==> src/rtl/bitwise_op_arbiter.sv <==
// Two-requester round-robin arbiter sharing one NOT/AND/OR/XOR unit with a one-entry result buffer.
// Define BITWISE_ARB_STATS_EN to add per-requester 16-bit grant counters.
module bitwise_op_arbiter #(
    parameter int unsigned WIDTH = 8
) (
    input  logic             clock,
    input  logic             reset,
    input  logic             io_req0_valid,
    output logic             io_req0_ready,
    input  logic [1:0]       io_req0_op,
    input  logic [WIDTH-1:0] io_req0_a,
    input  logic [WIDTH-1:0] io_req0_b,
    input  logic             io_req1_valid,
    output logic             io_req1_ready,
    input  logic [1:0]       io_req1_op,
    input  logic [WIDTH-1:0] io_req1_a,
    input  logic [WIDTH-1:0] io_req1_b,
    output logic             io_resp_valid,
    input  logic             io_resp_ready,
    output logic [WIDTH-1:0] io_resp_data,
    output logic             io_resp_id
`ifdef BITWISE_ARB_STATS_EN
    ,
    output logic [15:0]      io_grant_count0,
    output logic [15:0]      io_grant_count1
`endif
);

    logic             resp_valid_q;
    logic [WIDTH-1:0] resp_data_q;
    logic             resp_id_q;
    logic             last_grant_q;

    logic             can_accept;
    logic             grant_valid;
    logic             grant_id;
    logic             xfer;
    logic [1:0]       sel_op;
    logic [WIDTH-1:0] sel_a;
    logic [WIDTH-1:0] sel_b;
    logic [WIDTH-1:0] result;

    assign can_accept = !resp_valid_q | io_resp_ready;

    always_comb begin
        grant_valid = 1'b0;
        grant_id    = 1'b0;
        case ({io_req1_valid, io_req0_valid})
            2'b01: begin
                grant_valid = 1'b1;
                grant_id    = 1'b0;
            end
            2'b10: begin
                grant_valid = 1'b1;
                grant_id    = 1'b1;
            end
            // Under contention the requester that did not win last time goes first.
            2'b11: begin
                grant_valid = 1'b1;
                grant_id    = ~last_grant_q;
            end
            default: ;
        endcase
    end

    assign io_req0_ready = can_accept & grant_valid & ~grant_id;
    assign io_req1_ready = can_accept & grant_valid & grant_id;
    assign xfer          = can_accept & grant_valid;

    always_comb begin
        sel_op = grant_id ? io_req1_op : io_req0_op;
        sel_a  = grant_id ? io_req1_a  : io_req0_a;
        sel_b  = grant_id ? io_req1_b  : io_req0_b;
        result = '0;
        case (sel_op)
            2'd0:    result = ~sel_a;
            2'd1:    result = sel_a & sel_b;
            2'd2:    result = sel_a | sel_b;
            default: result = sel_a ^ sel_b;
        endcase
    end

    always_ff @(posedge clock or posedge reset) begin
        if (reset) begin
            resp_valid_q <= 1'b0;
            resp_data_q  <= '0;
            resp_id_q    <= 1'b0;
            last_grant_q <= 1'b1;
        end else if (xfer) begin
            resp_valid_q <= 1'b1;
            resp_data_q  <= result;
            resp_id_q    <= grant_id;
            last_grant_q <= grant_id;
        end else if (io_resp_ready) begin
            resp_valid_q <= 1'b0;
        end
    end

    assign io_resp_valid = resp_valid_q;
    assign io_resp_data  = resp_data_q;
    assign io_resp_id    = resp_id_q;

`ifdef BITWISE_ARB_STATS_EN
    logic [15:0] count0_q;
    logic [15:0] count1_q;

    always_ff @(posedge clock or posedge reset) begin
        if (reset) begin
            count0_q <= '0;
            count1_q <= '0;
        end else if (xfer) begin
            if (grant_id) count1_q <= count1_q + 16'd1;
            else          count0_q <= count0_q + 16'd1;
        end
    end

    assign io_grant_count0 = count0_q;
    assign io_grant_count1 = count1_q;
`endif

endmodule
==> config.mk <==
export PLATFORM = asap7
export DESIGN_NAME = bitwise_op_arbiter
export DESIGN_NICKNAME = d
export VERILOG_FILES = /design/src/rtl/bitwise_op_arbiter.sv
export SDC_FILE = /design/constraint.sdc
export NUM_CORES = 1
export LEC_CHECK = 0
export BUFFER_PORTS_ARGS = -buffer_cell BUFx4_ASAP7_75t_R
export CORE_ASPECT_RATIO = 2
export CORE_MARGIN = 1.2
export CORE_UTILIZATION = 35
export CORNER = WC
export CTS_BUF_LIST = BUFx8_ASAP7_75t_R
export DETAILED_ROUTE_END_ITERATION = 10
export PLACE_DENSITY_LB_ADDON = 0.15
export RECOVER_POWER = 25
export SYNTH_ARGS = -nofsm -noshare
export SYNTH_HDL_FRONTEND = slang
export SYNTH_SLANG_ARGS = --single-unit
==> constraint.sdc <==
# times in ps, capacitances in fF
create_clock -name clock -period 564 [get_ports clock]
set_clock_uncertainty 15 [all_clocks]
set_input_delay 0 -clock clock [delete_from_list [all_inputs] [get_ports clock]]
set_output_delay 0 -clock clock [all_outputs]
set_load 3 [all_outputs]
==> results of run 1 <==
==> power groups by stage <==
stage / sequential, uW / combinational [uW] / clock [uW]
floorplan: 23.3 / 40.8 / 0
global placement: 23.8 / 49.2 / 0
finish: 23.5 / 50.2 / 20.6
global route: 23.7 / 52.8 / 21.4
detailed placement: 23.8 / 50.1 / 0
CTS: 23.6 / 50.5 / 20.8
==> registers in the layout, indices dropped and copies added, names as in the netlist <==
register,flops
io_resp_data,8
io_resp_id,1
io_resp_valid,1
last_grant_q,1
==> synthesized netlist by cell type (all sizes together) <==
library cell  count
AND2              7
AND3              9
DFFASRHQN        11
TIEHI             1
AND4              1
OR5               2
AOI21             4
OA21              8
OR3               5
INV              14
OA211            24
OR2               2
OR4               2
OAI21             4
BUF              18
NOR2              3
AO221             5
NAND2            18
AO21             21
==> cell families (layout without fill, tap and decap cells) <==
kind of cell,Yosys count,after routing
buffers and inverters,32,76
AO/OA/AOI/OAI,66,66
other,1,11
flip-flops,11,11
AND/OR/NAND/NOR,49,49
==> critical path, delay by kind of cell, from the launching register on <==
kind                   cells  cell delay, ps
AOI/OAI and AO/OA          4             192
DFF                        1             116
buffers and inverters      1              83
and+or+nand+nor            1              25
==> cell type report <==
cell class                 instances  area [um2]
tap                               74        2.16
clock inverter                     1      0.0437
tie                               11       0.481
clock buffer                       3       0.525
multi-input combinational        115        11.5
timing repair buffer              58        5.74
sequential                        11        4.17
inverter                          14       0.656
fill                             293        24.9
==> through the flow <==
stage	hold WS [ps]	instances	worst slack, ps	utilization, %	cell area, um2
4_1_cts	1.31	287	102	50.5	25.3
6_report	-2.07	287	99.6	50.5	25.3
2_1_floorplan	-6.80	169	120	-	18.6
3_3_place_gp	41.0	279	115	48.7	24.5
3_5_place_dp	41.8	279	103	48.7	24.5
5_1_grt	6.05	287	85.1	50.5	25.3
==> final timing paths <==
path	to	slack [ps]	start
max	io_resp_data[4]$_DFFE_PP0P_	100	last_grant_q$_DFFE_PP1P_
max reg2reg	io_resp_data[4]$_DFFE_PP0P_	100	last_grant_q$_DFFE_PP1P_
min reg2reg	io_resp_id$_DFFE_PP0P_	89	io_resp_id$_DFFE_PP0P_
min	io_resp_data[1]$_DFFE_PP0P_	-2	reset
min in group clock	io_resp_data[5]$_DFFE_PP0P_	8	io_req0_a[5]
max in group asynchronous	last_grant_q$_DFFE_PP1P_	464	reset
==> routing by layer <==
metal	GRT usage (%)	share of wire (%)
M3	13.3	54
M2	9.61	29
M7	0	0
M4	2.23	8.2
M6	0	0
M5	3.41	8.2
==> out/metrics.cfg, run 1 <==
[run_status]
status=complete, but fails checks
violations=negative hold slack

[power_and_ir_drop]
vdd_drop_max_mv=2.05
clkPwrFrac_pct=21.9
p_total_uw=94.3
p_leak_uw=0.262
p_comb_share_pct=53.2
p_seq_share_pct=24.9
switching_share_pct=33.5
intPower_uw=62.5
power_density_nw_per_um2=3730
p_switching_uw=31.6

[sta]
setup_viol=0
slew_headroom_pct=49.7
whs_ps=-2.07
fin_crit_sh_pct=82.3
grt_setup_unrepaired=no
timing.fmax_mhz=2150
finalSetupTns_ps=0
fin_crit_ps=464
tightest_slew_ps=161
hold_viol=10
slew_violations=0

[synthesis]
synth_fa_ha_area_share_pct=0
yosys.area_share.simple_pct=24.1
synth_compound_area_share_pct=39.3
synth-seq-area-share_pct=22.9
synth_top_cell_by_area=DFFASRHQNx1
syn-mean-instance-area_um2=0.114
synth_area_um2=18.2
synth_comb_area_leader=compound AO/OA/AOI/OAI gates
synth_seq_cells=11
netlist_top_cells_area=DFFASRHQNx1 23%, OA211x2 15%, AO21x1 9.1%
synthXorXnorAreaFrac_pct=0
yosysTopAreaCellShare_pct=22.9
synthCells=159
ys_types=23
yosys_warnings=1

[job]
maxCapViolCount=0

[cts]
post-cts-setup-buffers=0
cts_root_buf=BUFx8
cts_tree=done
cts.htree.levels=1
post_cts_resized=0
insertion_delay_ps=60
path_clk_slew_ps=17
clock-sinks=11
postCtsHoldBufs=4
numCtsBuffers=3
clockBufferDepth=2

[floorplanning]
core-area_um2=50.2
start_util_pct=36.3
chipHeight_um=12.6
fp.dieW_um=7.50
dieArea_um2=94.4
rows=37
io_pins=53

[detailed_routing]
vias=1686
wl_m2_um=131
dr.pass1.iters=2
wl_m3_um=243
routedWlPerCell_um=1.56
first_iter_violations=37
avgViaCountPerCell=5.87
ant_nets=0
remaining_drc_errors=0
route.m4.wl_um=37
wl_um=449

[placed_design]
dp_hpwl_um=398
place_congestion=0.518
io_buffers=52

[worst_setup_path]
r2r.worst_path.cells=6
critPathKind=reg2reg
cp-start-kind=flip-flop
crit_path_max_incr_delay_ps=116
cp_cell_sequence=OAI21x1 -> BUFx2 -> AO21x2 -> AO21x1 -> OR3x1 -> OA211x2
endpoint_kind=flip-flop
worstPathRequired_ps=579
cp.arrival_ps=479
critPathSlowestCell=DFFASRHQNx1
worstPathMaxFanout=24

[finish]
final_common_cell=BUFx4
layout-drive-gt1-share_pct=49.3
diodes=0
layout.nets=255
final_cell_mix=52 x BUFx4, 24 x OA211x2, 19 x AO21x1
area_delta_synth_final_pct=39.1

[global_routing]
first_global_vias=1719
grt_start_max_net_pins=25
grtUsageTotal_pct=5.91
gr-total-overflow=0
grt_pass1_wl_um=741

[worst_hold_path]
hold_class=in2async

(Power assumes the default switching activity.)
==> inputs of run 2 (changes only) <==
==> constraint.sdc (replaced) <==
# times in ps, capacitances in fF
create_clock -name clock -period 440 [get_ports clock]
set_clock_uncertainty 15 [all_clocks]
set_input_delay 0 -clock clock [delete_from_list [all_inputs] [get_ports clock]]
set_output_delay 0 -clock clock [all_outputs]
set_load 3 [all_outputs]
==> run 2 against run 1 <==
Against the previous run: the run still ends with negative hold slack unresolved; fmax up 7.1%; die area is the same; wire length grew 0.67%; clock power is 28% higher; power up 31%; combinational power rose by 33%; critical path type unchanged; critical endpoint is now io_resp_data[3]$_DFFE_PP0P_; highest routed layer unchanged.
==> out/metrics.cfg, run 2 (same netlist as run 1, synthesis figures left out) <==
[cts]
cts_root_buf=BUFx8
insertion_delay_ps=59  ; about the same
cts.htree.levels=1  ; unchanged
cts_tree=done
path_clk_slew_ps=17  ; about the same
numCtsBuffers=3  ; unchanged
clockBufferDepth=2  ; unchanged
clock-sinks=11  ; unchanged

[detailed_routing]
first_iter_violations=40  ; +8.1%
routedWlPerCell_um=1.54  ; -1.4%
remaining_drc_errors=0  ; unchanged
avgViaCountPerCell=5.72  ; -2.6%
dr.pass1.iters=3  ; +1
wl_m3_um=247  ; +1.6%
wl_um=452  ; +0.67%
wl_m2_um=139  ; +6.1%
vias=1676  ; -0.59%
ant_nets=0  ; unchanged
route.m4.wl_um=31  ; -16%

[global_routing]
first_global_vias=1715  ; -0.23%
grt_start_max_net_pins=22  ; -12%
grt_pass1_wl_um=752  ; +1.5%
gr-total-overflow=0  ; unchanged
grtUsageTotal_pct=5.89  ; -0.014 points

[worst_setup_path]
endpoint_kind=flip-flop
worstPathMaxFanout=15  ; -38%
worstPathRequired_ps=477  ; -102 ps
crit_start=last_grant_q$_DFFE_PP1P_
cp-start-kind=flip-flop
cp.arrival_ps=471  ; -8 ps
timing.rr.start=last_grant_q$_DFFE_PP1P_
critPathKind=reg2reg

[sta]
slew_violations=0  ; unchanged
tightest_slew_ps=144  ; -17.0 ps
fin_crit_ps=434  ; -30.6 ps
slew_headroom_pct=55.0  ; +5.3 points
whs_ps=-2.04  ; +0.0226 ps
setup_viol=0  ; unchanged
timing.fmax_mhz=2310  ; +7.1%
fin_crit_sh_pct=98.6  ; +16 points
grt_setup_unrepaired=yes
hold_viol=10  ; unchanged
fin_ws_ps=6.23  ; -93.4 ps
finalSetupTns_ps=0  ; unchanged

[finish]
layout-drive-gt1-share_pct=50.7  ; +1.4 points
fin_util_pct=51.6  ; +1.2 points
seqCellArea_um2=4.17  ; unchanged
largest_reg_flops=8  ; unchanged
final_common_cell=BUFx4
multiInputGateArea_um2=11.5  ; unchanged
diodes=0  ; unchanged
layout.nets=261  ; +2.4%
area_delta_synth_final_pct=42.4
final_cell_mix=52 x BUFx4, 24 x OA211x2, 19 x AO21x1
fillCellCount=323  ; +10%

[power_and_ir_drop]
power_density_nw_per_um2=4760  ; +28%
p_leak_uw=0.272  ; +3.8%
vdd_drop_max_mv=2.22  ; +8.4%

[floorplanning]
core-area_um2=50.2  ; unchanged
dieArea_um2=94.4  ; unchanged
chipHeight_um=12.6  ; unchanged
fp.dieW_um=7.50  ; unchanged
rows=37  ; unchanged
io_pins=53  ; unchanged
start_util_pct=36.3  ; unchanged

[placed_design]
dp_hpwl_um=403  ; +1.5%
io_buffers=52  ; unchanged
place_congestion=0.490  ; -5.5%
place_ws_ps=7.36  ; -95.2 ps

[worst_hold_path]
hold_class=in2async

[job]
maxCapViolCount=0  ; unchanged

[run_status]
violations=negative hold slack
status=complete, but fails checks

==> run 2: changes by cell type in the layout (fill, tap and decap cells not counted), sizes merged <==
| cell | delta |
|---|---|
| BUF | +6 |
==> run 2: path summary, 6_finish.rpt <==
check / to / slack (ps) / depth (start not counted)
worst min register to register: io_resp_id$_DFFE_PP0P_ / 88 / 2
worst min-delay path: io_resp_data[1]$_DFFE_PP0P_ / -2 / 3
max in group asynchronous: last_grant_q$_DFFE_PP1P_ / 340 / 3
worst max-delay path: io_resp_data[3]$_DFFE_PP0P_ / 6 / 6
min in group clock: io_resp_data[0]$_DFFE_PP0P_ / 9 / 4
worst max register to register: io_resp_data[3]$_DFFE_PP0P_ / 6 / 6
==> run 2: routing by layer <==
metal,up-vias,share of wire (%),GRT usage [%]
M2,883,31,10.3
M7,-,0,0
M3,87,55,13.2
M5,0,7.3,2.98
M4,28,6.9,1.93
M6,0,0,0
M1,678,-,-
==> run 2: what timing repair did <==
| item | in CTS | in global routing |
|---|---|---|
| setup buffers | 0 | 1 |
| endpoints found under the setup margin | 0 | 6 |
| hold buffers | 4 | 0 |
| hold endpoints to repair | 13 | 0 |
| gates resized for setup | 0 | 1 |
==> run 2: layout make-up <==
type,instances,share of cell area [%]
multi-input cells,115,44.5
well taps,74,8.33
flip-flops and latches,11,16.1
tie cells,11,1.86
clock buffers,3,2.03
repair buffers,64,24.5
clock inverters,1,0.169
inverters,14,2.53
==> run 2: per-stage QoR <==
step           power (uW)  hold WS (ps)  std cells  area (um2)
2_1_floorplan        82.3         -6.80        169        18.6
5_1_grt               129          8.31        293        25.9
4_1_cts               124          2.10        292        25.8
3_5_place_dp         97.0          41.8        284        25.0
6_report              123         -2.04        293        25.9
3_3_place_gp         95.8          41.8        284        25.0
==> run 2: report_power, final <==
part / switching [uW] / internal (uW) / total, uW / leakage, uW
logic: 30.6 / 36.1 / 66.9 / 0.233
clock network: 7.88 / 18.4 / 26.3 / 0.0103
registers: 2.26 / 27.9 / 30.2 / 0.0283
total: 40.7 / 82.4 / 123 / 0.272
==> run 2: critical path: stages, from the launching register on <==
cell and delay [ps]:
DFFASRHQNx1 118, BUFx6f 50, OA211x2 50, AO21x2 53, AO21x1 39, OR3x1 44, OA211x2 56
==> inputs of run 3 (changes only) <==
--- a/config.mk
+++ b/config.mk
@@ -5,8 +5,8 @@
 export SDC_FILE = /design/constraint.sdc
 export NUM_CORES = 1
 export LEC_CHECK = 0
+export ABC_AREA = 0
 export BUFFER_PORTS_ARGS = -buffer_cell BUFx4_ASAP7_75t_R
-export CORE_ASPECT_RATIO = 2
 export CORE_MARGIN = 1.2
 export CORE_UTILIZATION = 35
 export CORNER = WC
==> constraint.sdc (replaced) <==
# times in ps, capacitances in fF
create_clock -name clock -period 480 [get_ports clock]
set_clock_uncertainty 15 [all_clocks]
set_input_delay 0 -clock clock [delete_from_list [all_inputs] [get_ports clock]]
set_output_delay 0 -clock clock [all_outputs]
set_load 3 [all_outputs]
==> run 3 against run 2 <==
Against the previous run: the flow still finishes with violations (negative hold slack); register-to-register slack improved by 22 ps; non-clock buffer count decreased by 3; count of clock-buffer cells in the layout unchanged; die area decreased by 2.2%; final area decreased by 3.9%; largest cell class unchanged; highest routed layer unchanged.
==> out/metrics.cfg, run 3 (same netlist as run 1, synthesis figures left out) <==
[run_status]
status=complete, but fails checks
violations=negative hold slack

[finish]
area_delta_synth_final_pct=36.9
fin_area_um2=24.9  ; -3.9%
layout-drive-gt1-share_pct=50.0  ; -0.68 points
final_common_cell=BUFx4
final_cell_mix=52 x BUFx4, 24 x OA211x2, 19 x AO21x1
largest_reg_flops=8  ; unchanged
instances_no_fill=268  ; -8.5%
diodes=0  ; unchanged
layout.nets=258  ; -1.1%

[floorplanning]
dieArea_um2=92.4  ; -2.2%
chipHeight_um=9.61  ; -24%
io_pins=53  ; unchanged
rows=26  ; -30%
start_util_pct=36.4  ; +0.095 points
fp.dieW_um=9.61  ; +28%
core-area_um2=50.0  ; -0.26%

[power_and_ir_drop]
intPower_uw=74.2  ; -10%
power_density_nw_per_um2=4520  ; -5.1%
p_total_uw=113  ; -8.8%
p_switching_uw=38.1  ; -6.4%
vdd_drop_max_mv=1.08  ; -51%
p_leak_uw=0.265  ; -2.5%
switching_share_pct=33.9  ; +0.86 points
p_seq_share_pct=24.6  ; about the same
p_comb_share_pct=53.4  ; -0.8 points
clkPwrFrac_pct=22.0  ; +0.7 points

[sta]
fin_crit_sh_pct=94.0  ; -4.5 points
finalSetupTns_ps=0  ; unchanged
slew_violations=0  ; unchanged
timing.fmax_mhz=2220  ; -3.9%
setup_viol=0  ; unchanged
whs_ps=-0.603  ; +1.44 ps
fin_crit_ps=451  ; +17.6 ps
slew_headroom_pct=53.0  ; -2.0 points
grt_setup_unrepaired=no
tightest_slew_ps=150  ; +6.39 ps
hold_viol=3  ; -7

[detailed_routing]
wl_um=472  ; +4.4%
routedWlPerCell_um=1.76  ; +14%
remaining_drc_errors=0  ; unchanged
ant_nets=0  ; unchanged
dr.pass1.iters=2  ; -1
avgViaCountPerCell=6.26  ; +9.4%
first_iter_violations=41  ; +2.5%
vias=1677  ; +0.060%

[cts]
post_cts_resized=0  ; unchanged
post-cts-setup-buffers=0  ; unchanged
cts_tree=done
clock-sinks=11  ; unchanged
numCtsBuffers=3  ; unchanged
clockBufferDepth=2  ; unchanged
postCtsHoldBufs=4  ; unchanged
path_clk_slew_ps=18  ; about the same
insertion_delay_ps=61  ; about the same
cts.htree.levels=1  ; unchanged
cts_root_buf=BUFx8

[worst_setup_path]
cp.arrival_ps=469  ; -2 ps
worstPathRequired_ps=497  ; +20 ps
rr_endpoint=io_resp_data[1]$_DFFE_PP0P_
critPathKind=reg2reg
r2r_slack_ps=29  ; +22 ps
worstPathMaxFanout=12  ; -3
cp-start-kind=flip-flop
timing.rr.start=last_grant_q$_DFFE_PP1P_
r2r.worst_path.cells=6  ; unchanged
endpoint_kind=flip-flop

[worst_hold_path]
hold_class=in2async

[global_routing]
first_global_vias=1676  ; -2.3%
grtUsageTotal_pct=6.42  ; +0.52 points
grt_start_max_net_pins=22  ; unchanged
gr-total-overflow=0  ; unchanged
grt_pass1_wl_um=759  ; +0.93%

[placed_design]
place_area_um2=24.0  ; -3.7%
place_congestion=0.499  ; +1.9%
io_buffers=52  ; unchanged
dp_hpwl_um=395  ; -2.2%
place_inst=260  ; -8.5%

[job]
maxCapViolCount=0  ; unchanged

run 3: final cells by class:
| class | instances | area, um2 |
|---|---|---|
| well taps | 52 | 1.52 |
| tie cells | 11 | 0.481 |
| repair buffers | 61 | 5.98 |
| fillers | 300 | 25.1 |
| clock inverters | 1 | 0.0437 |
| clock buffers | 3 | 0.525 |
| inverters | 14 | 0.656 |
| flip-flops and latches | 11 | 4.17 |
| multi-input cells | 115 | 11.5 |
run 3: power groups by stage:
stage	sequential [uW]	clock [uW]	combinational [uW]
CTS	27.7	24.8	60.3
detailed placement	28.0	0	59.9
finish	27.6	24.8	60.1
floorplan	27.3	0	48.0
global placement	28.0	0	59.0
global route	27.9	25.5	63.2
run 3: critical path: stages, from the launching register on:
cell and delay [ps]:
DFFASRHQNx1 116, BUFx2 64, OA21x2 60, OA211x2 62
OR4x1 55, OA21x2 30, NAND2x1 19
run 3: metrics by stage:
step	hold slack [ps]	setup WS, ps	util, %
after floorplan	-6.80	36.0	-
after global placement	43.5	34.7	48.0
after detailed placement	43.0	30.3	48.0
after CTS	2.77	31.0	49.8
after global routing	7.53	19.4	49.8
final	-0.603	28.6	49.8
run 3: how the worst max path moves through the flow:
stage / start / endpoint / cells past startpoint
2_1_floorplan: last_grant_q$_DFFE_PP1P_ / io_resp_data[7]$_DFFE_PP0P_ / 8
6_report: last_grant_q$_DFFE_PP1P_ / io_resp_data[1]$_DFFE_PP0P_ / 6
3_5_place_dp: last_grant_q$_DFFE_PP1P_ / io_resp_data[1]$_DFFE_PP0P_ / 6
5_1_grt: last_grant_q$_DFFE_PP1P_ / io_resp_data[1]$_DFFE_PP0P_ / 6
4_1_cts: last_grant_q$_DFFE_PP1P_ / io_resp_data[1]$_DFFE_PP0P_ / 6
3_3_place_gp: last_grant_q$_DFFE_PP1P_ / io_resp_data[1]$_DFFE_PP0P_ / 6
run 3: layer usage:
layer	vias to the layer above	global-route usage [%]	routed length [um]
M5	0	2.50	24
M3	90	12.6	212
M2	887	13.4	186
M1	672	-	-
M7	-	0	0
M6	0	0	0
M4	28	2.81	48
